$ cat src/rtl/bus_arbiter.sv
// Two-master / two-slave shared-bus controller: grant FSM, owner-driven bus mux,
// address window decode and a registered read-data return path.
module bus_arbiter #(
    parameter logic [7:0] S0_BASE = 8'h00,
    parameter logic [7:0] S0_SIZE = 8'h20,
    parameter logic [7:0] S1_BASE = 8'h20,
    parameter logic [7:0] S1_SIZE = 8'h20
) (
    input  logic        clk,
    input  logic        reset_n,
    input  logic        M0_req,
    input  logic        M0_wr,
    input  logic [7:0]  M0_address,
    input  logic [31:0] M0_dout,
    input  logic        M1_req,
    input  logic        M1_wr,
    input  logic [7:0]  M1_address,
    input  logic [31:0] M1_dout,
    input  logic [31:0] S0_dout,
    input  logic [31:0] S1_dout,
    output logic        M0_grant,
    output logic        M1_grant,
    output logic [31:0] M_din,
    output logic        S0_sel,
    output logic        S1_sel,
    output logic [7:0]  S_address,
    output logic        S_wr,
    output logic [31:0] S_din
);

    typedef enum logic {
        M0_GRANT = 1'b0,
        M1_GRANT = 1'b1
    } state_e;

    state_e      state_q;
    state_e      state_d;
    logic [1:0]  sel_q;
    logic [1:0]  sel_d;
    logic        owner_req;
    logic        owner_wr;
    logic [7:0]  s0_offset;
    logic [7:0]  s1_offset;
    logic        s0_hit;
    logic        s1_hit;

    always_ff @(posedge clk or negedge reset_n) begin
        if (!reset_n) begin
            state_q <= M0_GRANT;
        end else begin
            state_q <= state_d;
        end
    end

    // M0 is the default owner and wins ties; M1 is never preempted.
    always_comb begin
        state_d = state_q;
        case (state_q)
            M0_GRANT: if (!M0_req && M1_req) state_d = M1_GRANT;
            M1_GRANT: if (!M1_req)           state_d = M0_GRANT;
            default:                         state_d = M0_GRANT;
        endcase
    end

    always_comb begin
        M0_grant = (state_q == M0_GRANT);
        M1_grant = (state_q == M1_GRANT);
    end

    always_comb begin
        if (state_q == M1_GRANT) begin
            owner_req = M1_req;
            owner_wr  = M1_wr;
            S_address = M1_address;
            S_din     = M1_dout;
        end else begin
            owner_req = M0_req;
            owner_wr  = M0_wr;
            S_address = M0_address;
            S_din     = M0_dout;
        end
        S_wr = owner_req & owner_wr;
    end

    // Offset compare handles windows that wrap past 8'hFF; S0 wins any overlap.
    always_comb begin
        s0_offset = S_address - S0_BASE;
        s1_offset = S_address - S1_BASE;
        s0_hit    = (s0_offset < S0_SIZE);
        s1_hit    = (s1_offset < S1_SIZE);
        S0_sel    = owner_req & s0_hit;
        S1_sel    = owner_req & s1_hit & ~s0_hit;
        sel_d     = {S1_sel, S0_sel};
    end

    // Select is delayed one cycle so it lines up with synchronous-read slave data.
    always_ff @(posedge clk or negedge reset_n) begin
        if (!reset_n) begin
            sel_q <= 2'b00;
        end else begin
            sel_q <= sel_d;
        end
    end

    always_comb begin
        if (sel_q[0]) begin
            M_din = S0_dout;
        end else if (sel_q[1]) begin
            M_din = S1_dout;
        end else begin
            M_din = 32'h0;
        end
    end

endmodule

$ cat config.mk
export PLATFORM = ihp-sg13g2
export DESIGN_NAME = bus_arbiter
export DESIGN_NICKNAME = d
export VERILOG_FILES = /design/src/rtl/bus_arbiter.sv
export SDC_FILE = /design/constraint.sdc
export NUM_CORES = 1
export LEC_CHECK = 0
export BUFFER_PORTS_ARGS = -buffer_cell sg13g2_buf_1
export CAP_MARGIN = 20
export CORE_MARGIN = 24
export CORE_UTILIZATION = 28
export CTS_CLUSTER_SIZE = 6
export DETAILED_ROUTE_END_ITERATION = 16
export PLACE_DENSITY = 0.83
export SLEW_MARGIN = 20
export SYNTH_ARGS = -nofsm -noshare
export SYNTH_HDL_FRONTEND = slang
export SYNTH_SLANG_ARGS = --single-unit
export TNS_END_PERCENT = 30
$ cat constraint.sdc
create_clock -name clk -period 1 [get_ports clk]
set_clock_uncertainty 0.1 [all_clocks]
set_input_delay 0.1 -clock clk [delete_from_list [all_inputs] [get_ports clk]]
set_output_delay 0.1 -clock clk [all_outputs]
set_load 0.01 [all_outputs]
* Yosys cells after proc, flatten, opt, wreduce, memory -nomap -nowiden
Index checks and enable logic that the tools add are counted.
** Word-level totals
- Memories kept :: 0
- RAM bits :: 0
- Input bits :: 150
- Bits in read-only memories :: 0
- Output and inout port bits :: 77
- Register bits :: 3
- Latch bits :: 0
- Word-level logic and storage cells :: 22
** Cells by class
- Reduce and logical (&&, ||, !) cells :: 2
- Multiplexer cells :: 9
- Multipliers :: 0
- Order comparisons :: 2
- Div/mod/pow operators :: 0
- Shift operators :: 0
- Add/subtract/negate cells :: 1
- Equal/unequal tests :: 0
- Bitwise logic cells :: 6
** Operator list (number)
- $mux 32 :: 3
- $lt 8x6->1 const B :: 2
- $mux 8 :: 1
- $sub 8x6->8 const B :: 1
- $and 1x1->1 :: 4
- $mux 1 :: 4
- $not 1->1 :: 2
- $pmux 1 s2 :: 1
- $logic_and 1x1->1 :: 1
- $logic_not 1->1 :: 1

* Logic depth before layout (Yosys ltp)
- Word-level depth :: 5
- Gate-level depth with buffers :: 5

* Worst setup path after synthesis
No wires, ideal clock.
- Kind :: register -> register
- Start point :: reg state_q (netlist: M1_grant)
- End point :: reg sel_q[0]
- Arrival time :: 626 ps
- Buffers on the path :: 1
- Required time :: 753 ps
- Library setup time :: 147 ps
- Stages on the path, launching flop included :: 4
- Slack :: 127 ps
- Cells stage by stage :: dfrbpq_1 > buf_2 > mux2_1 > nor2_1
** Between the ends
- Longest elaborated chain between the ends :: 3
- Elaborated cells on any way between the ends :: 4
** RTL lines
- start, declared :: line 36 : state_e state_q;
- start signal, assigned :: line 51 : state_q <= state_d;
- $mux 8 :: line 71 : if (state_q == M1_GRANT) begin
- named net S_address[5] :: line 26 : output logic [7:0] S_address,
- $lt 8x6->1 :: line 89 : s0_hit = (s0_offset < S0_SIZE);
- $and 1x1->1 :: line 91 : S0_sel = owner_req & s0_hit;
- named net S0_sel :: line 24 : output logic S0_sel,
- end signal, assigned :: line 101 : sel_q <= sel_d;
- end, declared :: line 38 : logic [1:0] sel_q;
The timed path passes the listed nets, and every way through them passes these cells.

* Worst setup path after layout
- Start point :: reg state_q (netlist: M1_grant)
- End point :: out S1_sel
** Between the ends
- Longest elaborated chain between the ends :: 5
- Elaborated cells on any way between the ends :: 8
** RTL lines
- $mux 8 :: line 71
- $sub 8x6->8 :: line 88 : s1_offset = S_address - S1_BASE;
- $lt 8x6->1 :: line 90 : s1_hit = (s1_offset < S1_SIZE);
- $and 1x1->1 :: line 92 : S1_sel = owner_req & s1_hit & ~s0_hit;
- $and 1x1->1 * :: line 92
- end, declared :: line 25 : output logic S1_sel,
Every way passes the cells marked *; elsewhere a longest branch is shown, timed or not.

==> results.py <==
metrics = {
    "critical_path": {
        "cpPeakStageDelay_ns": 0.22,
        "crit_fanout": 6,
        "r2r_start": "M1_grant",
        "critPathTopFamily": "buffers and inverters",
        "cp_slowest_cell": "dfrbpq_2",
        "critPathKind": "register to output pin",
        "r2r_setup_slack_ns": 0.14,
        "worst_ep_required_time_ns": 0.80,
        "worst-path-buf-inv": 3,
        "critPathCaptureType": "output pin",
        "crit_chain": "buf_8 > mux2_2 > inv_2 > nor2_2 > buf_2",
        "rr_endpoint": "sel_q[0]",
        "cp.arrival_ns": 0.84,
        "crit_path_start_kind": "register",
        "rr_worst_depth": 4,
    },
    "timing": {
        "period_needed_ns": 1.04,
        "drv_fanout": 0,
        "setup-tns-final_ns": -0.257,
        "setup_violations": 28,
        "slew_violations": 0,
        "post-route-period-util": 1.04,
        "max_slew.worst_pin.slew_ns": 0.177,
        "grt_setup_unrepaired": "true",
        "fin_ws_ns": -0.0393,
        "fmax_mhz": 962,
        "hold_viol": 0,
        "relSlewSlack": 0.930,
    },
    "placed_design": {
        "dp_slack_ns": 0.0360,
        "hpwlAfterDp_um": 10400,
        "io_buffers": 226,
        "gp_congestion": 0.653,
    },
    "floorplanning": {
        "core_um2": 5990,
        "tap_cells": 0,
        "die_area_um2": 16200,
        "start_util": 0.295,
        "rows": 20,
        "io_pins": 227,
        "die_y_um": 127,
        "die_w_um": 127,
    },
    "power": {
        "p_comb_frac": 0.649,
        "leakage_uw": 0.169,
        "vdd_drop_max_v": 0.00283,
        "p_per_area_nw_per_um2": 248,
        "p_sw_frac": 0.325,
        "p_switching_uw": 306,
        "pwr-share-seq": 0.185,
        "power.share.clock": 0.167,
        "p_int_uw": 634,
    },
    "global_routing": {
        "gr-total-overflow": 0,
        "grt_use_total": 0.0915,
        "grt_max_degree": 9,
        "antenna_found_initial": 0,
        "grt_pass1_vias": 1812,
        "grt_pass1_wl_um": 15200,
    },
    "clocking": {
        "cts_tree": "done",
        "cts_root_buffer": "buf_4",
        "path_clk_slew_ns": 0.03,
        "cts_buffers": 3,
        "cts_sinks": 3,
        "htree_levels": 1,
        "postCtsHoldBufs": 0,
        "clock_latency_ns": 0.16,
        "cts.path.max_buffers": 2,
    },
    "flow_run": {
        "max_cap_violations": 0,
    },
    "route": {
        "first_iter_violations": 133,
        "vias_per_cell": 4.78,
        "wl_metal3_um": 5690,
        "ant_nets": 0,
        "metal4_length_um": 216,
        "metal2_length_um": 5760,
        "first_pass_iters": 4,
        "avgRoutedWirePerCell_um": 31.5,
        "drt_wl_total_um": 11700,
        "drc": 0,
        "num_vias": 1774,
    },
    "worst_hold_path": {
        "min_path_cells": 2,
        "min_to": "M1_grant",
        "holdCritPathClass": "input port to register",
        "hold_start": "M1_req",
    },
    "logic_synthesis": {
        "syn_inst": 132,
        "ys_seq_area_frac": 0.0832,
        "yosys_register_bits": 3,
        "synthesis.nets": 282,
        "yosysWarnings": 1,
        "netlist-cell-type-count": 13,
        "syn_area_um2": 1770,
        "syn_area_per_cell_um2": 13.4,
    },
    "finish": {
        "final_util": 0.633,
        "n_antenna_cell": 0,
        "area_growth_pct": 114,
        "fin_nets": 522,
        "multi_input_area_um2": 1190,
        "drive_above_1_share": 0.237,
        "nFillCells": 333,
        "ff_latch_area_um2": 149,
    },
    "status": {
        "status": "finished, violations left",
        "violations": "negative setup slack",
    },
}
==> how the worst max path moves through the flow <==
stage	from	endpoint	slack, ns	cells after the start
finish	M1_grant	S1_sel	-0.04	5
global route	M1_grant	S1_sel	-0.08	5
CTS	M1_grant	S1_sel	-0.03	5
detailed placement	sel_q[1]	M_din[25]	0.04	5
global placement	sel_q[1]	M_din[12]	0.07	5
floorplan	M1_grant	sel_q[0]	0.13	3
==> layout by cell type (no fill, tap or decap), drive strengths merged <==
cell / n
dfrbpq: 3
buf: 250
and3: 1
mux2: 40
a21o: 1
inv: 35
a22oi: 33
nor2b: 5
nor2: 3
==> timing repair <==
item / 4_1_cts / 5_1_grt
pin swaps: 1 / 25
cloned: 0 / 0
setup buffers: 2 / 2
endpoints found under the setup margin: 64 / 65
resized for setup: 72 / 24
==> worst reg2reg max path, stage delays in order (launching register included) <==
cell,delay (ns)
dfrbpq_2,0.22
buf_8,0.10
mux2_2,0.20
nor2_2,0.06
buf_1,0.07
==> power groups by stage <==
stage	clock (µW)	combinational, µW	sequential (µW)
finish	157	610	174
global route	170	656	174
CTS	160	587	173
detailed placement	0	524	173
global placement	0	511	173
floorplan	0	261	172
==> metal layers <==
layer,track usage,vias to the layer above,part of all wire
Metal2,0.221,797,0.49
Metal1,-,939,-
Metal3,0.151,38,0.49
Metal4,0.00145,0,0.019
Metal5,0,-,0
==> cell usage after synthesis <==
cell type  count  area (µm²)
nor2_1         3        21.8
buf_16         1        45.4
a21o_1         1        12.7
nor2b_2        1        12.7
inv_1         34         185
buf_8          6         142
dfrbpq_1       3         147
nor2b_1        4        36.3
buf_2          1        9.07
a22oi_1       33         358
buf_4          4        58.1
mux2_1        40         726
and3_1         1        12.7
==> cell type report <==
type                    instances  share of cell area
inverters                      34              0.0493
multi-input cells              83               0.314
clock buffers                   3              0.0115
clock inverters                 1             0.00144
flip-flops and latches          3              0.0393
repair buffers                247               0.584
==> cell families after synthesis <==
family,share of synthesized area
buffers and inverters,0.249
muxes,0.411
AOI/OAI and AO/OA,0.210
and+or+nand+nor,0.0473
DFF,0.0832
==> flip-flops by register name, indices dropped and copies added, names as in the netlist <==
signal and flops:
sel_q 2, M1_grant 1
==> per-stage QoR <==
stage               power, µW  instances  hold WS (ns)  instance area (µm²)
finish                    941        371        0.0173                 3790
global route             1000        371        0.0257                 3790
CTS                       920        369        0.0154                 3660
detailed placement        697        363         0.181                 3340
global placement          684        363         0.182                 3340
floorplan                 433        132        0.0901                 1770
No activity file was read; power rests on OpenSTA's default activity.
